This design was run with modified .lib files in place of the original ASAP7 PDK's. Gate delays, capacitances and power were changed (see the excerpt below), so these are not the results of the original ASAP7. The PDK's .lef, .gds and wire RC files are unchanged.

## src/rtl/rfft_pkg.sv

```systemverilog
// Shared definitions for the 256-point RFFT working-memory readers/writers.
//   RFFT_WIDTH  : bank word width
//   RFFT_N      : transform length (4 banks of RFFT_N/4 words)
//   RFFT_LOG2N  : log2 of the transform length, i.e. sequence index width
//   NBANK       : number of interleaved banks
//   BANK_AW     : per-bank address width
//   state_t     : unloader FSM encoding
//   bitreverse(): index permutation used for bit-reversed emission order
package rfft_pkg;

  localparam int RFFT_WIDTH = 32;
  localparam int RFFT_N     = 256;
  localparam int RFFT_LOG2N = 8;
  localparam int NBANK      = 4;
  localparam int BANK_AW    = 6;

  typedef enum logic [1:0] {
    ST_IDLE  = 2'd0,
    ST_RUN   = 2'd1,
    ST_DRAIN = 2'd2
  } state_t;

  function automatic logic [RFFT_LOG2N-1:0] bitreverse(input logic [RFFT_LOG2N-1:0] v);
    logic [RFFT_LOG2N-1:0] r;
    for (int i = 0; i < RFFT_LOG2N; i++) r[i] = v[RFFT_LOG2N-1-i];
    return r;
  endfunction

endpackage

```

## src/rtl/rfft_unloader_if.sv

```systemverilog
// Bus bundle of the RFFT unloader: the shared bank read port on one side and
// the valid/ready result stream on the other.
//   master : the unloader (drives bank reads and the stream)
//   slave  : its environment (banks return data, consumer drives ready)
//   rd_en / rd_addr       : bank read request, common to all four banks
//   rd_data0..rd_data3    : bank outputs, one cycle after the request
//   m_data/m_index/m_last : stream beat payload
//   m_valid / m_ready     : stream handshake
interface rfft_unloader_if
  import rfft_pkg::*;
#(
  parameter int WIDTH = RFFT_WIDTH,
  parameter int LOG2N = RFFT_LOG2N,
  parameter int AW    = BANK_AW
);

  logic             rd_en;
  logic [AW-1:0]    rd_addr;
  logic [WIDTH-1:0] rd_data0;
  logic [WIDTH-1:0] rd_data1;
  logic [WIDTH-1:0] rd_data2;
  logic [WIDTH-1:0] rd_data3;

  logic [WIDTH-1:0] m_data;
  logic [LOG2N-1:0] m_index;
  logic             m_valid;
  logic             m_ready;
  logic             m_last;

  modport master (
    output rd_en, rd_addr, m_data, m_index, m_valid, m_last,
    input  rd_data0, rd_data1, rd_data2, rd_data3, m_ready
  );

  modport slave (
    input  rd_en, rd_addr, m_data, m_index, m_valid, m_last,
    output rd_data0, rd_data1, rd_data2, rd_data3, m_ready
  );

endinterface

```

## src/rtl/rfft_skid_fifo.sv

```systemverilog
// Two-entry first-word-fall-through FIFO of {data, index} pairs. Entry 0 is
// always the head, so the head outputs come straight from a register.
//   Clk, Reset_n           : clock, asynchronous active-low reset
//   push, push_data/index  : write request and payload
//   pop                    : consume the head entry
//   head_data, head_index  : current head entry
//   valid                  : head entry present
//   occupancy              : number of stored entries (0..2)
module rfft_skid_fifo #(
  parameter int WIDTH = 32,
  parameter int IDXW  = 8
) (
  input  logic             Clk,
  input  logic             Reset_n,
  input  logic             push,
  input  logic [WIDTH-1:0] push_data,
  input  logic [IDXW-1:0]  push_index,
  input  logic             pop,
  output logic [WIDTH-1:0] head_data,
  output logic [IDXW-1:0]  head_index,
  output logic             valid,
  output logic [1:0]       occupancy
);

  typedef struct packed {
    logic [WIDTH-1:0] data;
    logic [IDXW-1:0]  index;
  } entry_t;

  entry_t     e0, e1;
  entry_t     in_e;
  logic [1:0] occ;
  logic       do_pop;
  logic       do_push;

  assign in_e    = {push_data, push_index};
  // A pop on an empty FIFO is ignored; a push into a full FIFO is only taken
  // when the head leaves in the same cycle, so nothing is ever overwritten.
  assign do_pop  = pop && (occ != 2'd0);
  assign do_push = push && ((occ != 2'd2) || do_pop);

  // NOTE: the two storage entries are reset along with the count because they
  // drive the stream outputs directly, which must read 0 during reset.
  always_ff @(posedge Clk or negedge Reset_n) begin
    if (!Reset_n) begin
      occ <= 2'd0;
      e0  <= '0;
      e1  <= '0;
    end else begin
      case ({do_push, do_pop})
        2'b10: begin
          if (occ == 2'd0) e0 <= in_e;
          else             e1 <= in_e;
          occ <= occ + 2'd1;
        end
        2'b01: begin
          e0  <= e1;
          occ <= occ - 2'd1;
        end
        2'b11: begin
          if (occ == 2'd1) begin
            e0 <= in_e;
          end else begin
            e0 <= e1;
            e1 <= in_e;
          end
        end
        default: ;
      endcase
    end
  end

  assign head_data  = e0.data;
  assign head_index = e0.index;
  assign valid      = (occ != 2'd0);
  assign occupancy  = occ;

endmodule

```

## src/rtl/rfft_unloader.sv

```systemverilog
// Reader side of the 256-point RFFT working memory. On start it reads the four
// interleaved result banks and serialises the N results onto a valid/ready
// stream in natural or bit-reversed order. A 2-entry skid FIFO absorbs the
// one-cycle bank latency and downstream backpressure.
//   Clk, Reset_n : clock, asynchronous active-low reset
//   start        : single-cycle pulse, begin unloading (ignored while busy)
//   busy         : high from start acceptance until the last beat transfers
//   unload_done  : one-cycle pulse after the last beat handshake
//   bus          : bank read port and result stream (master side)
module rfft_unloader
  import rfft_pkg::*;
#(
  parameter int WIDTH  = RFFT_WIDTH,
  parameter int N      = RFFT_N,
  parameter int LOG2N  = RFFT_LOG2N,
  parameter bit BITREV = 1'b1
) (
  input  logic             Clk,
  input  logic             Reset_n,
  input  logic             start,
  output logic             busy,
  output logic             unload_done,
  rfft_unloader_if.master  bus
);

  localparam int               SELW     = $clog2(NBANK);
  localparam logic [LOG2N:0]   K_END    = (LOG2N+1)'(N);
  localparam logic [LOG2N:0]   K_ONE    = (LOG2N+1)'(1);
  localparam logic [LOG2N-1:0] LAST_IDX = LOG2N'(N - 1);

  state_t            state;
  logic [LOG2N:0]    k_rd;        // next sequence number to read; N is terminal
  logic              in_flight;   // a bank read was issued last cycle
  logic [SELW-1:0]   bank_q;      // bank of the in-flight read
  logic [LOG2N-1:0]  k_q;         // sequence number of the in-flight read

  logic [LOG2N-1:0]  k_cur;
  logic [LOG2N-1:0]  j_cur;
  logic              issue;
  logic              pop;
  logic              m_last;
  logic [WIDTH-1:0]  ret_data;

  logic [WIDTH-1:0]  head_data;
  logic [LOG2N-1:0]  head_index;
  logic              head_valid;
  logic [1:0]        occ;

  assign k_cur = k_rd[LOG2N-1:0];
  assign j_cur = BITREV ? bitreverse(k_cur) : k_cur;
  assign pop   = head_valid && bus.m_ready;

  // A read may only be issued if the FIFO can hold its data together with
  // whatever is already stored or on its way, after this cycle's pop.
  assign issue = (state == ST_RUN) && (k_rd < K_END) &&
                 (({1'b0, occ} + {2'b00, in_flight}) < (3'd2 + {2'b00, pop}));

  assign bus.rd_en   = issue;
  assign bus.rd_addr = j_cur[LOG2N-1:SELW];

  // NOTE: every variable assigned here gets a default first so the block
  // stays purely combinational and no latch is inferred.
  always_comb begin
    ret_data = bus.rd_data0;
    case (bank_q)
      2'd1:    ret_data = bus.rd_data1;
      2'd2:    ret_data = bus.rd_data2;
      2'd3:    ret_data = bus.rd_data3;
      default: ;
    endcase
  end

  rfft_skid_fifo #(
    .WIDTH (WIDTH),
    .IDXW  (LOG2N)
  ) u_fifo (
    .Clk        (Clk),
    .Reset_n    (Reset_n),
    .push       (in_flight),
    .push_data  (ret_data),
    .push_index (k_q),
    .pop        (pop),
    .head_data  (head_data),
    .head_index (head_index),
    .valid      (head_valid),
    .occupancy  (occ)
  );

  assign m_last      = head_valid && (head_index == LAST_IDX);
  assign bus.m_data  = head_data;
  assign bus.m_index = head_index;
  assign bus.m_valid = head_valid;
  assign bus.m_last  = m_last;

  // NOTE: all state below updates with non-blocking assignments so every
  // register samples the pre-edge values of the others, independent of order.
  always_ff @(posedge Clk or negedge Reset_n) begin
    if (!Reset_n) begin
      state       <= ST_IDLE;
      k_rd        <= '0;
      in_flight   <= 1'b0;
      bank_q      <= '0;
      k_q         <= '0;
      busy        <= 1'b0;
      unload_done <= 1'b0;
    end else begin
      unload_done <= 1'b0;
      in_flight   <= issue;
      if (issue) begin
        bank_q <= j_cur[SELW-1:0];
        k_q    <= k_cur;
        k_rd   <= k_rd + K_ONE;
      end

      case (state)
        ST_IDLE: begin
          if (start) begin
            state <= ST_RUN;
            k_rd  <= '0;
            busy  <= 1'b1;
          end
        end
        ST_RUN: begin
          if (k_rd == K_END) state <= ST_DRAIN;
        end
        ST_DRAIN: begin
          if (pop && m_last) begin
            state       <= ST_IDLE;
            busy        <= 1'b0;
            unload_done <= 1'b1;
          end
        end
        default: state <= ST_IDLE;
      endcase
    end
  end

endmodule

```

## src/flat_wrapper.sv

```systemverilog
// flat-port wrapper written by rule: the top's interface ports become plain ports
module rfft_unloader_flat import rfft_pkg::*;
#(
  parameter int WIDTH  = RFFT_WIDTH,
  parameter int N      = RFFT_N,
  parameter int LOG2N  = RFFT_LOG2N,
  parameter bit BITREV = 1'b1
)
  (Clk, Reset_n, start, busy, unload_done, bus_rd_en, bus_rd_addr, bus_m_data, bus_m_index, bus_m_valid, bus_m_last, bus_rd_data0, bus_rd_data1, bus_rd_data2, bus_rd_data3, bus_m_ready);
  rfft_unloader_if #(.WIDTH(WIDTH), .LOG2N(LOG2N)) bus_i ();
  input  logic Clk;
  input  logic Reset_n;
  input  logic start;
  output logic busy;
  output logic unload_done;
  output wire logic [$bits(bus_i.rd_en)-1:0] bus_rd_en;
  output wire logic [$bits(bus_i.rd_addr)-1:0] bus_rd_addr;
  output wire logic [$bits(bus_i.m_data)-1:0] bus_m_data;
  output wire logic [$bits(bus_i.m_index)-1:0] bus_m_index;
  output wire logic [$bits(bus_i.m_valid)-1:0] bus_m_valid;
  output wire logic [$bits(bus_i.m_last)-1:0] bus_m_last;
  input wire logic [$bits(bus_i.rd_data0)-1:0] bus_rd_data0;
  input wire logic [$bits(bus_i.rd_data1)-1:0] bus_rd_data1;
  input wire logic [$bits(bus_i.rd_data2)-1:0] bus_rd_data2;
  input wire logic [$bits(bus_i.rd_data3)-1:0] bus_rd_data3;
  input wire logic [$bits(bus_i.m_ready)-1:0] bus_m_ready;
  assign bus_rd_en = bus_i.rd_en;
  assign bus_rd_addr = bus_i.rd_addr;
  assign bus_m_data = bus_i.m_data;
  assign bus_m_index = bus_i.m_index;
  assign bus_m_valid = bus_i.m_valid;
  assign bus_m_last = bus_i.m_last;
  assign bus_i.rd_data0 = bus_rd_data0;
  assign bus_i.rd_data1 = bus_rd_data1;
  assign bus_i.rd_data2 = bus_rd_data2;
  assign bus_i.rd_data3 = bus_rd_data3;
  assign bus_i.m_ready = bus_m_ready;
  rfft_unloader #(.WIDTH(WIDTH), .N(N), .LOG2N(LOG2N), .BITREV(BITREV)) u_core (.Clk(Clk), .Reset_n(Reset_n), .start(start), .busy(busy), .unload_done(unload_done), .bus(bus_i));
endmodule
```

## config.mk

```make
export PLATFORM = asap7
export DESIGN_NAME = rfft_unloader_flat
export DESIGN_NICKNAME = d
export VERILOG_FILES = /design/src/rtl/rfft_pkg.sv /design/src/rtl/rfft_unloader_if.sv /design/src/rtl/rfft_skid_fifo.sv /design/src/rtl/rfft_unloader.sv /design/src/flat_wrapper.sv
export SDC_FILE = /design/constraint.sdc
export NUM_CORES = 1
export LEC_CHECK = 0
export BUFFER_PORTS_ARGS = -buffer_cell BUFx2_ASAP7_75t_R
export CAP_MARGIN = 10
export CELL_PAD_IN_SITES_DETAIL_PLACEMENT = 0
export CELL_PAD_IN_SITES_GLOBAL_PLACEMENT = 1
export CORE_AREA = 2.5 2.5 19.9 20.1
export CORNER = TC
export CTS_CLUSTER_DIAMETER = 30
export DETAILED_ROUTE_END_ITERATION = 8
export DIE_AREA = 0 0 22.4 22.6
export PLACE_DENSITY_LB_ADDON = 0.1
export SYNTH_ARGS = -nofsm -noshare
export SYNTH_HDL_FRONTEND = slang
export SYNTH_SLANG_ARGS = --single-unit
export TC_NLDM_LIB_FILES = /design/modified/asap7sc7p5t_AO_RVT_TT_nldm_211120.lib /design/modified/asap7sc7p5t_INVBUF_RVT_TT_nldm_220122.lib /design/modified/asap7sc7p5t_OA_RVT_TT_nldm_211120.lib /design/modified/asap7sc7p5t_SIMPLE_RVT_TT_nldm_211120.lib /design/modified/asap7sc7p5t_SEQ_RVT_TT_nldm_220123.lib
```

## constraint.sdc

```tcl
# times in ps, capacitances in fF
create_clock -name Clk -period 390 [get_ports Clk]
set_input_delay 39 -clock Clk [delete_from_list [all_inputs] [get_ports Clk]]
set_output_delay 39 -clock Clk [all_outputs]
set_load 1 [all_outputs]
```

## asap7_excerpts/config.mk

```make
# Excerpt of asap7/config.mk
# A value set with ?= is a default, which the design's own settings replace.
export DONT_USE_CELLS          = *x1p*_ASAP7* *xp*_ASAP7*
export DONT_USE_CELLS          += SDF* ICG*
export PLACE_DENSITY ?= 0.60
export MIN_ROUTING_LAYER       ?= M2
export MIN_CLK_ROUTING_LAYER   ?= M4
export MAX_ROUTING_LAYER       ?= M7
```

## asap7_excerpts/tech.lef

```lef
# Excerpt of asap7/lef/asap7_tech_1x_201209.lef
LAYER M2
  TYPE ROUTING ;
  DIRECTION HORIZONTAL ;
  WIDTH 0.018 ;
  PITCH 0.045 0.036 ;
END M2
LAYER M3
  TYPE ROUTING ;
  DIRECTION VERTICAL ;
  PITCH 0.036 ;
  WIDTH 0.018 ;
END M3
LAYER M4
  TYPE ROUTING ;
  DIRECTION HORIZONTAL ;
  PITCH 0.048 ;
  WIDTH 0.024 ;
END M4
LAYER M5
  TYPE ROUTING ;
  DIRECTION VERTICAL ;
  PITCH 0.048 ;
  WIDTH 0.024 ;
END M5
LAYER M6
  TYPE ROUTING ;
  DIRECTION HORIZONTAL ;
  PITCH 0.064 ;
  WIDTH 0.032 ;
END M6
LAYER M7
  TYPE ROUTING ;
  DIRECTION VERTICAL ;
  PITCH 0.064 ;
  WIDTH 0.032 ;
  TYPE ROUTING ;
  DIRECTION VERTICAL ;
END M7
# Excerpt of asap7/lef/asap7sc7p5t_28_R_1x_220121a.lef
SITE asap7sc7p5t
  CLASS CORE ;
  SIZE 0.054 BY 0.270 ;
END asap7sc7p5t
```

## asap7_excerpts/setRC.tcl

```tcl
# Excerpt of asap7/setRC.tcl
# Resistance in kohm and capacitance in fF, per um of wire. Final timing uses extracted values instead.
set_layer_rc -layer M2 -resistance 4.62311E-02 -capacitance 1.84542E-01
set_layer_rc -layer M3 -resistance 3.63251E-02 -capacitance 1.53955E-01
set_layer_rc -layer M4 -resistance 2.03083E-02 -capacitance 1.89434E-01
set_layer_rc -layer M5 -resistance 1.93005E-02 -capacitance 1.71593E-01
set_layer_rc -layer M6 -resistance 1.18619E-02 -capacitance 1.76146E-01
set_layer_rc -layer M7 -resistance 1.25311E-02 -capacitance 1.47030E-01
set_wire_rc -signal -resistance 3.23151E-02 -capacitance 1.73323E-01
set_wire_rc -clock -resistance 5.13971E-02 -capacitance 1.44549E-01
```

## asap7_excerpts/modified/cells.lib

```liberty
/* modified .lib (not the original values) */
/* An excerpt, not the whole library; the values are the modified ones that the flow read. Cells:
   for some kinds of gate, the type with the most instances after synthesis of run 1. Some cells of
   the worst setup path after layout of run 1 are included. Some of that path's arcs have their
   delay table, with only the index points near the path's slews and loads. Further tables are
   examples, with their first few index points only. All files have the units and conditions of the
   first. Everything else is left out. */
/* /design/modified/asap7sc7p5t_AO_RVT_TT_nldm_211120.lib (modified) */
library (asap7sc7p5t_AO_RVT_TT_nldm_211120) {
  delay_model : table_lookup;
  capacitive_load_unit (1,ff);
  leakage_power_unit : "1pW";
  time_unit : "1ps";
  voltage_unit : "1V";
  nom_voltage : 0.7;
  lu_table_template (delay_template_7x7_x1) {
    variable_1 : input_net_transition;
    variable_2 : total_output_net_capacitance;
  }
  power_lut_template (power_template_7x7_x1) {
    variable_1 : input_transition_time;
    variable_2 : total_output_net_capacitance;
  }
  cell (AO31x2_ASAP7_75t_R) {
    area : 0.23328;
    leakage_power () {
      value : 88.8868;
    }
    pin (Y) {
      direction : output;
      function : "(A1 * A2 * A3) + (B)";
      timing () {
        related_pin : "A1";
        timing_sense : positive_unate;
        timing_type : combinational;
        cell_rise (delay_template_7x7_x1) {
          index_1 ("5, 10");
          index_2 ("1.44, 2.88");
          values ( \
            "21.6044, 25.4592", \
            "23.0185, 26.8655" \
          );
        }
      }
      internal_power () {
        related_pin : "B";
        when : "(!A1 * !A2 * !A3)";
        rise_power (power_template_7x7_x1) {
          index_1 ("5, 10, 20");
          index_2 ("1.44, 2.88, 5.76");
          values ( \
            "0.0943859, 0.0999319, 0.105004", \
            "0.0884987, 0.0936995, 0.0996244", \
            "0.0819832, 0.0854759, 0.0904735" \
          );
        }
      }
    }
    pin (A1) {
      direction : input;
      capacitance : 0.897124;
    }
    pin (A2) {
      direction : input;
      capacitance : 0.835061;
    }
    pin (A3) {
      direction : input;
      capacitance : 0.826727;
    }
    pin (B) {
      direction : input;
      capacitance : 0.738538;
    }
  }
}
/* /design/modified/asap7sc7p5t_INVBUF_RVT_TT_nldm_220122.lib (modified) */
library (asap7sc7p5t_INVBUF_RVT_TT_nldm_211120) {
  lu_table_template (delay_template_7x7_x1) {
    variable_1 : input_net_transition;
    variable_2 : total_output_net_capacitance;
  }
  cell (BUFx24_ASAP7_75t_R) {
    area : 0.4374;
    pin (Y) {
      direction : output;
      function : "A";
      timing () {
        related_pin : "A";
        timing_sense : positive_unate;
        timing_type : combinational;
        cell_fall (delay_template_7x7_x1) {
          index_1 ("40, 80");
          index_2 ("46.08, 92.16, 184.32");
          values ( \
            "56.0481, 67.1051, 87.3916", \
            "70.5079, 81.702, 102.215" \
          );
        }
      }
    }
    pin (A) {
      direction : input;
      capacitance : 2.25625;
    }
  }
  cell (BUFx2_ASAP7_75t_R) {
    area : 0.0729;
    leakage_power () {
      value : 81.8556;
    }
    pin (Y) {
      direction : output;
      function : "A";
    }
    pin (A) {
      direction : input;
      capacitance : 0.512908;
    }
  }
  cell (INVx1_ASAP7_75t_R) {
    area : 0.04374;
    leakage_power () {
      value : 26.6026;
    }
    pin (Y) {
      direction : output;
      function : "!A";
      timing () {
        related_pin : "A";
        timing_sense : negative_unate;
        timing_type : combinational;
        cell_rise (delay_template_7x7_x1) {
          index_1 ("5, 10, 20");
          index_2 ("0.72, 1.44");
          values ( \
            "7.66694, 10.9238", \
            "9.65629, 12.8936", \
            "12.8685, 16.9481" \
          );
        }
      }
    }
    pin (A) {
      direction : input;
      capacitance : 0.526939;
    }
  }
}
/* /design/modified/asap7sc7p5t_OA_RVT_TT_nldm_211120.lib (modified) */
library (asap7sc7p5t_OA_RVT_TT_nldm_211120) {
  lu_table_template (delay_template_7x7_x1) {
    variable_1 : input_net_transition;
    variable_2 : total_output_net_capacitance;
  }
  power_lut_template (power_template_7x7_x1) {
    variable_1 : input_transition_time;
    variable_2 : total_output_net_capacitance;
  }
  cell (OA211x2_ASAP7_75t_R) {
    area : 0.11664;
    leakage_power () {
      value : 136.264;
    }
    pin (Y) {
      direction : output;
      function : "(A1 * B * C) + (A2 * B * C)";
      timing () {
        related_pin : "A2";
        timing_sense : positive_unate;
        timing_type : combinational;
        cell_fall (delay_template_7x7_x1) {
          index_1 ("80, 160, 320");
          index_2 ("1.44, 2.88");
          values ( \
            "37.3059, 40.1796", \
            "47.9549, 51.0636", \
            "63.2761, 66.6141" \
          );
        }
      }
      internal_power () {
        related_pin : "C";
        when : "(!A1 * A2 * B)";
        rise_power (power_template_7x7_x1) {
          index_1 ("5, 10");
          index_2 ("1.44, 2.88, 5.76");
          values ( \
            "0.109471, 0.113066, 0.117661", \
            "0.108324, 0.112001, 0.116911" \
          );
        }
      }
    }
    pin (A1) {
      direction : input;
      capacitance : 0.483211;
    }
    pin (A2) {
      direction : input;
      capacitance : 0.511739;
    }
    pin (B) {
      direction : input;
      capacitance : 0.389874;
    }
    pin (C) {
      direction : input;
      capacitance : 0.400409;
    }
  }
}
/* /design/modified/asap7sc7p5t_SIMPLE_RVT_TT_nldm_211120.lib (modified) */
library (asap7sc7p5t_SIMPLE_RVT_TT_nldm_211120) {
  lu_table_template (delay_template_7x7_x1) {
    variable_1 : input_net_transition;
    variable_2 : total_output_net_capacitance;
  }
  cell (AND2x2_ASAP7_75t_R) {
    area : 0.08748;
    leakage_power () {
      value : 68.9016;
    }
    pin (Y) {
      direction : output;
      function : "(A * B)";
      timing () {
        related_pin : "A";
        timing_sense : positive_unate;
        timing_type : combinational;
        cell_rise (delay_template_7x7_x1) {
          index_1 ("5, 10, 20");
          index_2 ("1.44, 2.88");
          values ( \
            "14.9124, 17.6622", \
            "15.842, 18.5835", \
            "17.6136, 20.3504" \
          );
        }
      }
    }
    pin (A) {
      direction : input;
      capacitance : 0.372161;
    }
    pin (B) {
      direction : input;
      capacitance : 0.405268;
    }
  }
  cell (NAND2x1_ASAP7_75t_R) {
    area : 0.08748;
    leakage_power () {
      value : 50.1795;
    }
    pin (Y) {
      direction : output;
      function : "(!A) + (!B)";
      timing () {
        related_pin : "A";
        timing_sense : negative_unate;
        timing_type : combinational;
        cell_rise (delay_template_7x7_x1) {
          index_1 ("5, 10, 20");
          index_2 ("0.72, 1.44, 2.88");
          values ( \
            "7.57528, 9.73915, 13.9596", \
            "8.82752, 11.0624, 15.2688", \
            "11.498, 13.6908, 17.9493" \
          );
        }
      }
    }
    pin (A) {
      direction : input;
      capacitance : 1.01989;
    }
    pin (B) {
      direction : input;
      capacitance : 1.02004;
    }
  }
  cell (NOR2x1_ASAP7_75t_R) {
    area : 0.08748;
    leakage_power () {
      value : 39.3901;
    }
    pin (Y) {
      direction : output;
      function : "(!A * !B)";
      timing () {
        related_pin : "A";
        timing_sense : negative_unate;
        timing_type : combinational;
        cell_rise (delay_template_7x7_x1) {
          index_1 ("5, 10");
          index_2 ("0.72, 1.44, 2.88");
          values ( \
            "11.8701, 15.4584, 22.5274", \
            "13.7931, 17.4097, 24.5155" \
          );
        }
      }
    }
    pin (A) {
      direction : input;
      capacitance : 0.971319;
    }
    pin (B) {
      direction : input;
      capacitance : 0.986665;
    }
  }
  cell (OR3x1_ASAP7_75t_R) {
    area : 0.08748;
    leakage_power () {
      value : 85.9443;
    }
    pin (Y) {
      direction : output;
      function : "(A) + (B) + (C)";
      timing () {
        related_pin : "B";
        timing_sense : positive_unate;
        timing_type : combinational;
        cell_fall (delay_template_7x7_x1) {
          index_1 ("5, 10, 20, 40");
          index_2 ("0.72, 1.44, 2.88");
          values ( \
            "35.385, 40.0277, 47.6616", \
            "36.8561, 41.4815, 49.1413", \
            "39.9463, 44.5736, 52.229", \
            "45.7259, 50.4096, 58.1278" \
          );
        }
      }
    }
    pin (A) {
      direction : input;
      capacitance : 0.591509;
    }
    pin (B) {
      direction : input;
      capacitance : 0.553062;
    }
    pin (C) {
      direction : input;
      capacitance : 0.553348;
    }
  }
  cell (TIEHIx1_ASAP7_75t_R) {
    area : 0.04374;
    leakage_power () {
      value : 0.771613;
    }
    pin (H) {
      direction : output;
      function : "1";
    }
  }
  cell (XNOR2x2_ASAP7_75t_R) {
    area : 0.16038;
    leakage_power () {
      value : 160.845;
    }
    pin (Y) {
      direction : output;
      function : "(A * B) + (!A * !B)";
      timing () {
        related_pin : "A";
        timing_sense : positive_unate;
        timing_type : combinational;
        when : "B";
        cell_rise (delay_template_7x7_x1) {
          index_1 ("5, 10");
          index_2 ("1.44, 2.88");
          values ( \
            "21.0035, 24.5481", \
            "22.1109, 25.655" \
          );
        }
      }
    }
    pin (A) {
      direction : input;
      capacitance : 0.894843;
    }
    pin (B) {
      direction : input;
      capacitance : 0.86512;
    }
  }
}
/* /design/modified/asap7sc7p5t_SEQ_RVT_TT_nldm_220123.lib (modified) */
library (asap7sc7p5t_SEQ_RVT_TT_nldm_220123) {
  lu_table_template (delay_template_7x7) {
    variable_1 : input_net_transition;
    variable_2 : total_output_net_capacitance;
  }
  power_lut_template (passive_power_template_7x1) {
    variable_1 : input_transition_time;
  }
  cell (DFFASRHQNx1_ASAP7_75t_R) {
    area : 0.37908;
    leakage_power () {
      value : 115.422;
    }
    pin (QN) {
      direction : output;
      function : "IQN";
      timing () {
        related_pin : "CLK";
        timing_sense : non_unate;
        timing_type : rising_edge;
        cell_fall (delay_template_7x7) {
          index_1 ("40, 80");
          index_2 ("1.44, 2.88, 5.76");
          values ( \
            "86.1024, 97.4674, 114.262", \
            "96.3751, 107.743, 124.542" \
          );
        }
      }
    }
    pin (CLK) {
      direction : input;
      capacitance : 0.527705;
      internal_power () {
        when : "(!D * !RESETN * !SETN * !QN)";
        rise_power (passive_power_template_7x1) {
          index_1 ("5, 10, 20");
          values ( \
            "0.253663, 0.250903, 0.246267" \
          );
        }
      }
    }
    pin (D) {
      direction : input;
      capacitance : 0.640314;
    }
    pin (RESETN) {
      direction : input;
      capacitance : 0.843361;
    }
    pin (SETN) {
      direction : input;
      capacitance : 1.23057;
    }
    ff (IQN,IQNN) {
      clear : "!SETN";
      clocked_on : "CLK";
      next_state : "!D";
      preset : "!RESETN";
    }
  }
}
```

# results with the modified .lib
# Yosys cells after proc, flatten, opt, wreduce, memory -nomap -nowiden
# Cells that the tools add are included.
[op_classes]
add_sub_neg = 5
mul = 0
n_div = 0
n_lt_le_gt_ge = 2
eq_ne = 18
n_shift = 0
n_mux = 20
bitwise_logic = 0
reduce_logical = 19
[op_table]
columns = ["cell", "count"]
rows = [
  ["2-to-1 mux 40 bit", 4],
  ["case mux 40 bit (3 select lines)", 1],
  ["case mux 32 bit (3 select lines)", 1],
  ["case mux 40 bit (2 select lines)", 1],
  ["2-to-1 mux 9 bit", 3],
  ["inequality test 2 bit, second input constant", 6],
  ["== test 2 bit, second input constant", 5],
  ["adder 9 x 1 -> 9 bit, second input constant", 1],
  ["== test 9 bit, second input constant", 1],
  ["less-than comparator 9 bit, second input constant", 1],
  ["AND reduction 3 bit", 3],
  ["== test 2 x 1 -> 1 bit, second input constant", 4],
  ["== test 8 bit, second input constant", 1],
  ["nonzero test 2 bit", 4],
  ["logical AND 1 bit", 7],
  ["2-to-1 mux 2 bit", 3],
  ["case mux 2 bit (3 select lines)", 1],
  ["logical NOT 2 bit", 2],
  ["2-to-1 mux 1 bit", 4],
  ["case mux 2 bit (2 select lines)", 1],
  ["adder 2 x 1 -> 3 bit", 1],
  ["adder 2 x 1 -> 3 bit, first input constant", 1],
  ["less-than comparator 3 bit", 1],
  ["nonzero test 3 bit", 1],
  ["other kinds (6)", 6],
]
[totals]
register_bits = 106
latch_bits = 0
ramBits = 0
romBits = 0
in_bits = 132
out_inout_bits = 51
elab_cells = 76
n_memories = 0

# Depth between registers and ports, before layout
# Gate-level depths: netlist of run 1.
[depth]
word_depth = 8
depth_mapped = 7
depth_no_buf = 5

# By module
# From an unflattened synthesis of run 1, not the netlist that was laid out.
[unflattened]
cells_unflattened = 757
area_unflattened_um2 = 98.619
[by_module_without_submodules]
columns = ["mod", "n_inst", "cells_per_inst", "area_per_inst_um2", "seq_area_each_um2"]
rows = [
  ["rfft_skid_fifo", 1, 418, 62.869, 31.085],
  ["rfft_unloader", 1, 339, 35.750, 8.340],
]

# Worst setup path before layout of run 1
# OpenSTA, ideal clock, no wires.
[synth_path]
kind = "register -> register"
start = "register u_core.k_rd[1]"
end = "register u_core.k_rd[6]"
setup_time_ps = 35.8
arrival_time_ps = 295.6
required_ps = 354.2
slack_ps = 58.6
stages_incl_launch_ff = 5
path_buffers = 0
synth_period_minus_slack_ps = 331.4
path_cell_list = "DFFASRHQNx1 > OR5x1 > OR4x1 > OR3x1 > AOI21x1"
[synth_between]
elab_chain_len = 6
elab_cells_between_ends = 7
classes_between = "add/sub: 1; order compare: 1; mux: 3; reduce/logical: 2"
[synth_lines]
columns = ["item", "line_no", "source"]
rows = [
  ["from (decl)", "rfft_unloader.sv:32", "logic [LOG2N:0] k_rd;"],
  ["from (signal assigned)", "rfft_unloader.sv:112", "k_rd <= k_rd + K_ONE;"],
  ["less-than comparator 9 bit", "rfft_unloader.sv:55", "assign issue = (state == ST_RUN) && (k_rd < K_END) &&"],
  ["logical AND 1 bit (2 in a row)", "rfft_unloader.sv:55", ""],
  ["2-to-1 mux 9 bit (*)", "rfft_unloader.sv:109", "if (issue) begin"],
  ["2-to-1 mux 9 bit", "rfft_unloader.sv:117", "if (start) begin"],
  ["2-to-1 mux 9 bit (*)", "rfft_unloader.sv:115", "case (state)"],
]
# Every way passes the cells marked *; elsewhere a longest branch is shown, timed or not.
# A chain may end at the register's enable or synchronous reset.

# Worst setup path after layout of run 1
[layout_path]
start = "register u_core.bank_q[0]"
end = "register u_core.u_fifo.e1[23] in the netlist's numbering"
[layout_between]
elab_chain_len = 4
elab_cells_between_ends = 7
classes_between = "eq/ne: 3; mux: 4"
[layout_lines]
columns = ["item", "line_no", "source"]
rows = [
  ["from (decl)", "rfft_unloader.sv:34", "logic [SELW-1:0] bank_q;"],
  ["from (signal assigned)", "rfft_unloader.sv:110", "bank_q <= j_cur[SELW-1:0];"],
  ["== test 2 bit / == test 2 x 1 -> 1 bit (equally long branches)", "rfft_unloader.sv:65", "case (bank_q)"],
  ["case mux 32 bit (3 select lines) (*)", "rfft_unloader.sv:65", ""],
  ["2-to-1 mux 40 bit, on equally long branches", "rfft_skid_fifo.sv:61, rfft_skid_fifo.sv:52", ""],
  ["case mux 40 bit (2 select lines) (*)", "rfft_skid_fifo.sv:50", "case ({do_push, do_pop})"],
  ["to (signal assigned)", "rfft_skid_fifo.sv:53", "else e1 <= in_e;"],
  ["to (signal assigned)", "rfft_skid_fifo.sv:65", "e1 <= in_e;"],
  ["to (decl)", "rfft_skid_fifo.sv:30", "entry_t e0, e1;"],
]
# Every way passes the cells marked *; elsewhere a longest branch is shown, timed or not. The select of a mux whose other input is x is not followed.

# Use of the excerpt's cells after synthesis of run 1
[synth_cells_by_type]
columns = ["cell", "count", "total_area_um2"]
rows = [
  ["INVx1", 171, 7.480],
  ["DFFASRHQNx1", 104, 39.424],
  ["NAND2x1", 75, 6.561],
  ["OA211x2", 67, 7.815],
  ["BUFx2", 66, 4.811],
  ["OR3x1", 46, 4.024],
  ["AO31x2", 41, 9.564],
  ["AND2x2", 12, 1.050],
  ["NOR2x1", 3, 0.262],
  ["XNOR2x2", 1, 0.160],
  ["TIEHIx1", 1, 0.044],
  ["types not in the excerpt (16)", 179, 22.512],
  ["all cells", 766, 103.708],
]

# Cell delays on the worst setup path of the routed design of run 1
# Extracted parasitics: loads include the wires, and delays are computed at the effective capacitance, not at the whole load.
[layout_path_start]
kind = "register -> register"
launch_clk_at_ps = 86.7
[layout_arcs]
columns = ["cell", "pins", "edges", "input_wire_delay_ps", "input_transition_ps", "load_fF", "cell_delay_ps"]
rows = [
  ["DFFASRHQNx1", "CLK -> QN", "rise -> fall", 0.0, 43.9, 2.91, 98.6],
  ["BUFx24", "A -> Y", "fall -> fall", 0.1, 48.1, 57.61, 48.9],
  ["OA211x2", "A2 -> Y", "fall -> fall", 59.8, 190.7, 0.57, 49.0],
  ["BUFx2", "A -> Y", "fall -> fall", 0.0, 11.9, 1.40, 25.5],
  ["OR3x1", "B -> Y", "fall -> fall", 0.1, 11.7, 0.53, 36.1],
  ["BUFx2", "A -> Y", "fall -> fall", 0.0, 17.3, 1.28, 27.7],
  ["OAI21x1", "B -> Y", "fall -> rise", 0.1, 11.2, 0.70, 5.5],
]
[layout_path_end]
arrival_time_ps = 438.3
required_ps = 454.6
slack_ps = 16.4

# results with the modified .lib
==> impl_results.rst, run 1 <==
.. list-table::
   :header-rows: 1

   * - Metric
     - Value
   * - Worst-case setup slack after placement
     - 55.3 ps
   * - Share of synthesized registers carrying an async set or reset
     - 100%
   * - Instance count along the most critical hold path
     - 6
   * - Most frequent cells after synthesis
     - INVx1_ASAP7_75t_R (171), DFFASRHQNx1_ASAP7_75t_R (104), NAND2x1_ASAP7_75t_R (75)
   * - Worst setup margin
     - 16.4 ps
   * - Routing usage on M3
     - 12.8%
   * - Top Family by Delay on Critical Path
     - buffers and inverters
   * - Number of synthesis warnings
     - 1
   * - Mean cell area of the mapped netlist
     - 0.135 sq um
   * - Library cell occupying the most area in the post-synthesis netlist
     - DFFASRHQNx1_ASAP7_75t_R
   * - Filler cells
     - 1777
   * - Total half-perimeter wirelength after legalization and detailed placement
     - 2.04 mm
   * - Wirelength, routed
     - 2.98 mm
   * - Critical path peak fanout
     - 65
   * - Sum of buffers and inverters on the critical path
     - 3
   * - First DRT Iteration DRCs
     - 105
   * - Pin count of the biggest net entering global routing
     - 131
   * - Number of global-route vias before repair
     - 8022
   * - Flops & latches, synth
     - 104
   * - Critical Path Slowest Stage Cell
     - DFFASRHQNx1_ASAP7_75t_R
   * - Die extent in y
     - 22.6 microns
   * - Remaining global-route overflow
     - 0
   * - Maximum Capacitance Violations
     - 0
   * - Area share of the largest cell type after synthesis
     - 38.0%
   * - Depth of the worst register-to-register path
     - 6
   * - Shortest clock period the worst path allows after layout
     - 374 ps
   * - Global-route total usage across every layer
     - 6.89%
   * - Critical Path Most Common Cell
     - BUFx2_ASAP7_75t_R
   * - Number of port buffers
     - 182
   * - Signed area change from the synthesized netlist to the final layout
     - 34.3%
   * - Maximum buffer depth of the clock tree
     - 2
   * - Worst voltage drop across the vdd grid
     - 0.00546 V
   * - Measured slew at the worst slew-check pin
     - 199 ps
   * - Type of the worst setup path
     - flip-flop to flip-flop
   * - Final Total Pwr
     - 1.97 mW
   * - M2 Track Usage GR
     - 16.0%
   * - Weighted congestion at the end of routability-driven global placement
     - 0.530
   * - Class of the worst hold path
     - input port to flip-flop
   * - RSZ-0062 raised after global routing
     - no
   * - Floorplan Core Area
     - 300 sq um
   * - FMAX
     - 2.68 GHz
   * - Leading cell types by total area after synthesis
     - DFFASRHQNx1_ASAP7_75t_R (38%), AO31x2_ASAP7_75t_R (9.2%), OA211x2_ASAP7_75t_R (7.5%)
   * - Via-per-instance ratio
     - 6.44
   * - DIE AREA
     - 506 sq um
   * - Arrival time of data at the critical path endpoint
     - 438 ps
   * - Fraction of final layout cells sized beyond drive strength 1
     - 47.9%
   * - Clock tree sinks
     - 104
   * - Starting density of the core
     - 34.6%
   * - Maximum level of the CTS H-tree
     - 3
   * - Ports placed on the boundary
     - 183
   * - Number of nets with antenna violations after detailed routing
     - 0
   * - Final net count
     - 1326
   * - Clock tree from TritonCTS
     - done
   * - Insertion delay to the later sink of the worst-skew pair
     - 89 ps
   * - Final sum of negative setup slack
     - 0 ps
   * - Clock transition at the registers of the reported paths
     - 44 ps
   * - Cell-by-cell trace of the critical path
     - BUFx24 > OA211x2 > BUFx2 > OR3x1 > BUFx2 > OAI21x1
   * - Final non-filler cell area
     - 139 sq um
   * - Required arrival time at the worst endpoint
     - 455 ps
   * - Worst slew slack as a fraction of its limit
     - 37.8%
   * - Drc violations
     - 0
   * - Standard-cell rows
     - 64
   * - Clock tree root driver cell
     - BUFx4_ASAP7_75t_R
   * - Antenna cells
     - 0
   * - Library cells used by synthesis
     - 27
   * - Nature of the critical path startpoint
     - flip-flop
   * - Post-place instance area
     - 123 sq um
   * - Worst hold margin
     - 7.07 ps
   * - Sequential cell area fraction in the yosys report
     - 38.0%
   * - Logic depth of the worst setup path including buffers
     - 6
   * - Width of the chip
     - 22.4 microns
   * - Sort of element at the end of the critical path
     - flip-flop
   * - Instance count of the mapped netlist
     - 766
   * - TritonCTS Buffers
     - 9
   * - Synth Cell Area
     - 104 sq um
   * - Final setup violation count
     - 0
   * - Via total after detailed routing
     - 8550
   * - Global-route track usage on M4
     - 2.17%
   * - Wire per inst
     - 2.24 microns
   * - Primary FF master, synth
     - DFFASRHQNx1_ASAP7_75t_R
   * - Number of iterations in the first detailed-routing pass
     - 2
   * - Most congested layer reported by global routing
     - M2
   * - Period Utilization, post-route
     - 95.8%
   * - Power density over cell area
     - 14200 nW/um^2
   * - Final hold violation count
     - 0
   * - Most used standard cell by instance count after synthesis
     - INVx1_ASAP7_75t_R
   * - Max Transition Viols Final
     - 0
   * - Global-route wire length before repair
     - 4.47 mm
   * - Leak Pwr
     - 54.7 nW
   * - Worst stage delay on the critical path
     - 99 ps
   * - Setup Skew
     - 7.65 ps
   * - Result of the run
     - complete, no violations
==> where the power goes <==
group / internal, mW / total (mW) / switching (mW)
Clock: 0.0376 / 0.172 / 0.134
Sequential: 0.526 / 0.614 / 0.0885
Combinational: 0.481 / 1.19 / 0.707
Total: 1.04 / 1.97 / 0.930
==> stage by stage <==
stage	std cells	util (%)
floorplan	869	-
global route	1327	46.5
finish	1327	46.5
detailed placement	1129	41.0
global placement	1129	41.0
CTS	1320	46.2
==> cells in the final DEF, fill, tap and decap left out, types with 3 or more instances in the layout <==
master,instances
AND2x2_ASAP7_75t_R,12
OR4x1_ASAP7_75t_R,7
NOR2x1_ASAP7_75t_R,3
NAND2x1_ASAP7_75t_R,74
OR3x1_ASAP7_75t_R,46
AOI211x1_ASAP7_75t_R,33
OA21x2_ASAP7_75t_R,18
BUFx4_ASAP7_75t_R,10
OA22x2_ASAP7_75t_R,32
OA211x2_ASAP7_75t_R,67
BUFx2_ASAP7_75t_R,350
AND4x1_ASAP7_75t_R,4
AO31x2_ASAP7_75t_R,41
BUFx6f_ASAP7_75t_R,4
AND3x1_ASAP7_75t_R,8
OAI21x1_ASAP7_75t_R,38
AO21x1_ASAP7_75t_R,23
INVx1_ASAP7_75t_R,170
AOI21x1_ASAP7_75t_R,4
BUFx3_ASAP7_75t_R,23
DFFASRHQNx1_ASAP7_75t_R,104
TIEHIx1_ASAP7_75t_R,104
==> final timing paths <==
| kind | start | end | slack (ps) |
|---|---|---|---|
| setup / recovery | u_core.bank_q[0] | u_core.u_fifo.e1[23] | 16 |
| hold / removal | bus_rd_data1[7] | u_core.u_fifo.e1[15] | 7 |
| setup reg to reg | u_core.bank_q[0] | u_core.u_fifo.e1[23] | 16 |
| hold reg to reg | u_core.u_fifo.e1[31] | u_core.u_fifo.e1[31] | 60 |
| max in group asynchronous | Reset_n | u_core.u_fifo.head_data[23] | 313 |
| min in group asynchronous | Reset_n | u_core.u_fifo.e1[38] | 11 |
==> layer usage <==
metal / wire (microns) / vias up
M1: - / 3339
M2: 1240 / 4727
M3: 1350 / 375
M4: 222 / 109
M5: 173 / 0
M6: 0 / 0
M7: 0 / -
==> worst min-delay path: stages <==
cell                 delay (ps)
BUFx2_ASAP7_75t_R            18
INVx1_ASAP7_75t_R             7
OA211x2_ASAP7_75t_R          17
OR3x1_ASAP7_75t_R            17
BUFx2_ASAP7_75t_R            21
OAI21x1_ASAP7_75t_R           5
==> final cells by class <==
| class | instances | area, sq um | area share (%) |
|---|---|---|---|
| Timing Repair Buffer | 381 | 29.4 | 21.1 |
| Tie cell | 104 | 4.55 | 3.27 |
| Inverter | 171 | 7.49 | 5.38 |
| Tap cell | 128 | 3.73 | 2.68 |
| Clock buffer | 9 | 0.919 | 0.660 |
| Sequential cell | 104 | 39.4 | 28.3 |
| Multi-Input combinational cell | 423 | 51.9 | 37.3 |
| Clock inverter | 7 | 1.76 | 1.27 |
==> logic make-up (layout without fill, tap and decap cells) <==
group	Yosys count	count (layout)	synth area share, %
AOI/OAI and AO/OA	259	259	35.7
xor gates and xnor gates	1	1	0.155
buffers and inverters	238	568	11.9
DFF	104	104	38.0
other	1	104	0.0422
and+or+nand+nor	163	163	14.2
==> sequential cells by signal (all words and copies together) (netlist names) <==
signal and cells:
u_core.bank_q 1, u_core.busy 1, u_core.in_flight 1, u_core.k_q 7, u_core.k_rd 9, u_core.state 2
u_core.u_fifo.e1 40, u_core.u_fifo.head_data 32, u_core.u_fifo.head_index 8, u_core.u_fifo.occupancy 2, u_core.unload_done 1
==> timing repair <==
| action | 4_1_cts | 5_1_grt |
|---|---|---|
| setup buffers | 5 | 6 |
| endpoints found under the hold margin | 92 | 0 |
| pin swaps | 0 | 1 |
| hold buffers | 170 | 0 |
| resized for setup | 1 | 2 |
| setup endpoints to repair | 1 | 2 |
| cloned | 0 | 1 |
Power figures use the tool's default switching activity.
==> run 2: changes to the inputs <==
==> constraint.sdc (replaced) <==
# times in ps, capacitances in fF
create_clock -name Clk -period 349 [get_ports Clk]
set_input_delay 34.9 -clock Clk [delete_from_list [all_inputs] [get_ports Clk]]
set_output_delay 34.9 -clock Clk [all_outputs]
set_load 1 [all_outputs]
# results with the modified .lib
==> impl_results.rst, run 2 (synthesis results as in run 1) <==
.. list-table::
   :header-rows: 1

   * - Metric
     - Value
   * - Worst slew slack as a fraction of its limit
     - 37.4% (-0.38 points)
   * - Worst reg2reg path endpoint
     - u_core.u_fifo.e1[16]
   * - Sum of routed wire segments on M2
     - 1.24 mm (+0.24%)
   * - RSZ-0062 raised after global routing
     - no
   * - Total half-perimeter wirelength after legalization and detailed placement
     - 2.10 mm (+2.8%)
   * - Power density over cell area
     - 15800 nW/um^2 (+11%)
   * - Clock tree root driver cell
     - BUFx4_ASAP7_75t_R
   * - Most flop-heavy register
     - u_core.u_fifo.e1
   * - Required arrival time at the worst endpoint
     - 413 ps (-42 ps)
   * - Starting density of the core
     - 34.6% (unchanged)
   * - Setup Skew
     - 9.57 ps (+1.92 ps)
   * - Drc violations
     - 0 (unchanged)
   * - Worst setup margin
     - 10.3 ps (-6.03 ps)
   * - Launch point of the worst hold path
     - bus_rd_data3[0]
   * - Launch point of the critical path
     - u_core.bank_q[0]
   * - First DRT Iteration DRCs
     - 165 (+57%)
   * - Via total after detailed routing
     - 8670 (+1.4%)
   * - Critical path peak fanout
     - 54 (-17%)
   * - Insertion delay to the later sink of the worst-skew pair
     - 90 ps (about the same)
   * - Termination of the worst setup path
     - u_core.u_fifo.e1[16]
   * - Measured slew at the worst slew-check pin
     - 200 ps (+1.21 ps)
   * - Number of port buffers
     - 182 (unchanged)
   * - Arrival time of data at the critical path endpoint
     - 403 ps (-36 ps)
   * - Leak Pwr
     - 54.9 nW (+0.49%)
   * - Pin count of the biggest net entering global routing
     - 109 (-17%)
   * - DIE AREA
     - 506 sq um (unchanged)
   * - Final hold violation count
     - 0 (unchanged)
   * - M4 Routed Length
     - 265 microns (+19%)
   * - Nature of the critical path startpoint
     - flip-flop
   * - Signed area change from the synthesized netlist to the final layout
     - 33.8%
   * - Maximum Capacitance Violations
     - 0 (unchanged)
   * - Global-route wire length before repair
     - 4.50 mm (+0.69%)
   * - Ports placed on the boundary
     - 183 (unchanged)
   * - Final sum of negative setup slack
     - 0 ps (unchanged)
   * - Critical Path Slowest Stage Cell
     - DFFASRHQNx1_ASAP7_75t_R
   * - Clock tree sinks
     - 104 (unchanged)
   * - Die extent in y
     - 22.6 microns (unchanged)
   * - Number of iterations in the first detailed-routing pass
     - 2 (unchanged)
   * - Maximum buffer depth of the clock tree
     - 2 (unchanged)
   * - Maximum level of the CTS H-tree
     - 3 (unchanged)
   * - Top routing layer used
     - M5
   * - Number of global-route vias before repair
     - 8040 (+0.22%)
   * - Sort of element at the end of the critical path
     - flip-flop
   * - Remaining global-route overflow
     - 0 (unchanged)
   * - Worst voltage drop across the vdd grid
     - 0.00533 V (-2.3%)
   * - Commonest non-fill, non-tap cell in the layout
     - BUFx2_ASAP7_75t_R
   * - Floorplan Core Area
     - 300 sq um (unchanged)
   * - Standard-cell rows
     - 64 (unchanged)
   * - Largest register FFs
     - 40 (unchanged)
   * - Type of the worst setup path
     - flip-flop to flip-flop
   * - Final setup violation count
     - 0 (unchanged)
   * - Global-route total usage across every layer
     - 6.96% (+0.064 points)
   * - Number of nets with antenna violations after detailed routing
     - 0 (unchanged)
   * - Flop2flop setup slack
     - 10 ps (-6 ps)
   * - FMAX
     - 2.95 GHz (+10%)
   * - Fraction of final layout cells sized beyond drive strength 1
     - 47.9% (about the same)
   * - Cell-by-cell trace of the critical path
     - BUFx6f > BUFx24 > OA211x2 > BUFx2 > OR3x1 > BUFx2 > OAI21x1
   * - Highest-count cells in the layout ignoring fill and taps
     - BUFx2_ASAP7_75t_R (338), INVx1_ASAP7_75t_R (169), DFFASRHQNx1_ASAP7_75t_R (104), TIEHIx1_ASAP7_75t_R (104), NAND2x1_ASAP7_75t_R (75)
   * - Post-place instance area
     - 123 sq um (+0.45%)
   * - Width of the chip
     - 22.4 microns (unchanged)
   * - Depth of the worst register-to-register path
     - 7 (+1)
   * - Routed length on M3
     - 1.37 mm (+1.9%)
   * - Max Transition Viols Final
     - 0 (unchanged)
   * - Period Utilization, post-route
     - 97.0% (+1.2 points)
   * - Antenna cells
     - 0 (unchanged)
   * - TritonCTS Buffers
     - 9 (unchanged)
   * - Clock transition at the registers of the reported paths
     - 43 ps (about the same)
   * - Critical Path Most Common Cell
     - BUFx2_ASAP7_75t_R
   * - Clock tree from TritonCTS
     - done
   * - Worst-case setup slack after placement
     - 28.3 ps (-27.0 ps)
   * - Weighted congestion at the end of routability-driven global placement
     - 0.521 (-1.8%)
   * - Wire per inst
     - 2.30 microns (+2.6%)
   * - Wirelength, routed
     - 3.05 mm (+2.5%)
   * - Result of the run
     - complete, no violations
   * - Final non-filler cell area
     - 139 sq um (-0.31%)
   * - Class of the worst hold path
     - input port to flip-flop
   * - Final net count
     - 1324 (-0.15%)
   * - Via-per-instance ratio
     - 6.54 (+1.6%)
   * - Launch point of the worst reg-to-reg path
     - u_core.bank_q[0]
   * - Shortest clock period the worst path allows after layout
     - 339 ps (-35.0 ps)
   * - Worst stage delay on the critical path
     - 84 ps (-15 ps)
==> run 2: final cells by class <==
type	count	area [sq um]
Fill cell	1679	161
Multi-Input combinational cell	424	52.2
Sequential cell	104	39.4
Timing Repair Buffer	378	29.3
Inverter	171	7.51
Tie cell	104	4.55
Tap cell	128	3.73
Clock inverter	7	1.08
Clock buffer	9	0.919
==> run 2: per-stage QoR <==
step	hold slack (ps)	cells	util [%]	total power, mW
finish	3.79	1325	46.3	2.19
global route	0.0574	1325	46.3	2.31
CTS	0.0507	1315	45.9	2.19
detailed placement	50.7	1136	41.2	1.90
global placement	51.2	1136	41.2	1.89
floorplan	8.45	869	-	1.63
==> run 2: how the worst min path moves through the flow <==
stage / cells after the start / slack (ps) / endpoint
6_report: 6 / 4 / u_core.u_fifo.e1[8]
5_1_grt: 6 / 0.06 / u_core.u_fifo.head_data[25]
4_1_cts: 6 / 0.05 / u_core.u_fifo.e1[8]
3_5_place_dp: 1 / 51 / u_core.u_fifo.head_data[26]
3_3_place_gp: 1 / 51 / u_core.u_fifo.head_data[26]
2_1_floorplan: 0 / 8 / u_core.bank_q[0]
==> run 2: power breakdown <==
part | leakage, nW | switching (mW) | internal (mW)
Clock | 1.09 | 0.142 | 0.0386
Sequential | 7.52 | 0.0931 | 0.588
Combinational | 46.3 | 0.799 | 0.526
==> run 2: what timing repair did <==
item	4_1_cts	5_1_grt
setup endpoints to repair	1	33
gates cloned	0	2
hold buffers	156	2
hold endpoints to repair	98	2
resized for setup	3	4
pin swaps	1	4
setup buffers	7	6
==> run 2: per-layer routing <==
layer / up-vias / GRT usage [%]
M1: 3338 / -
M2: 4772 / 15.6
M3: 445 / 13.2
M4: 115 / 2.57
M5: 0 / 2.61
M6: 0 / 0
M7: - / 0
==> run 2: worst max-delay path, delay by kind of cell, from the launching register on <==
kind | cells | cell delay (ps)
DFF | 1 | 84
and+or+nand+nor | 1 | 35
buffers and inverters | 4 | 121
AOI/OAI and AO/OA | 2 | 41
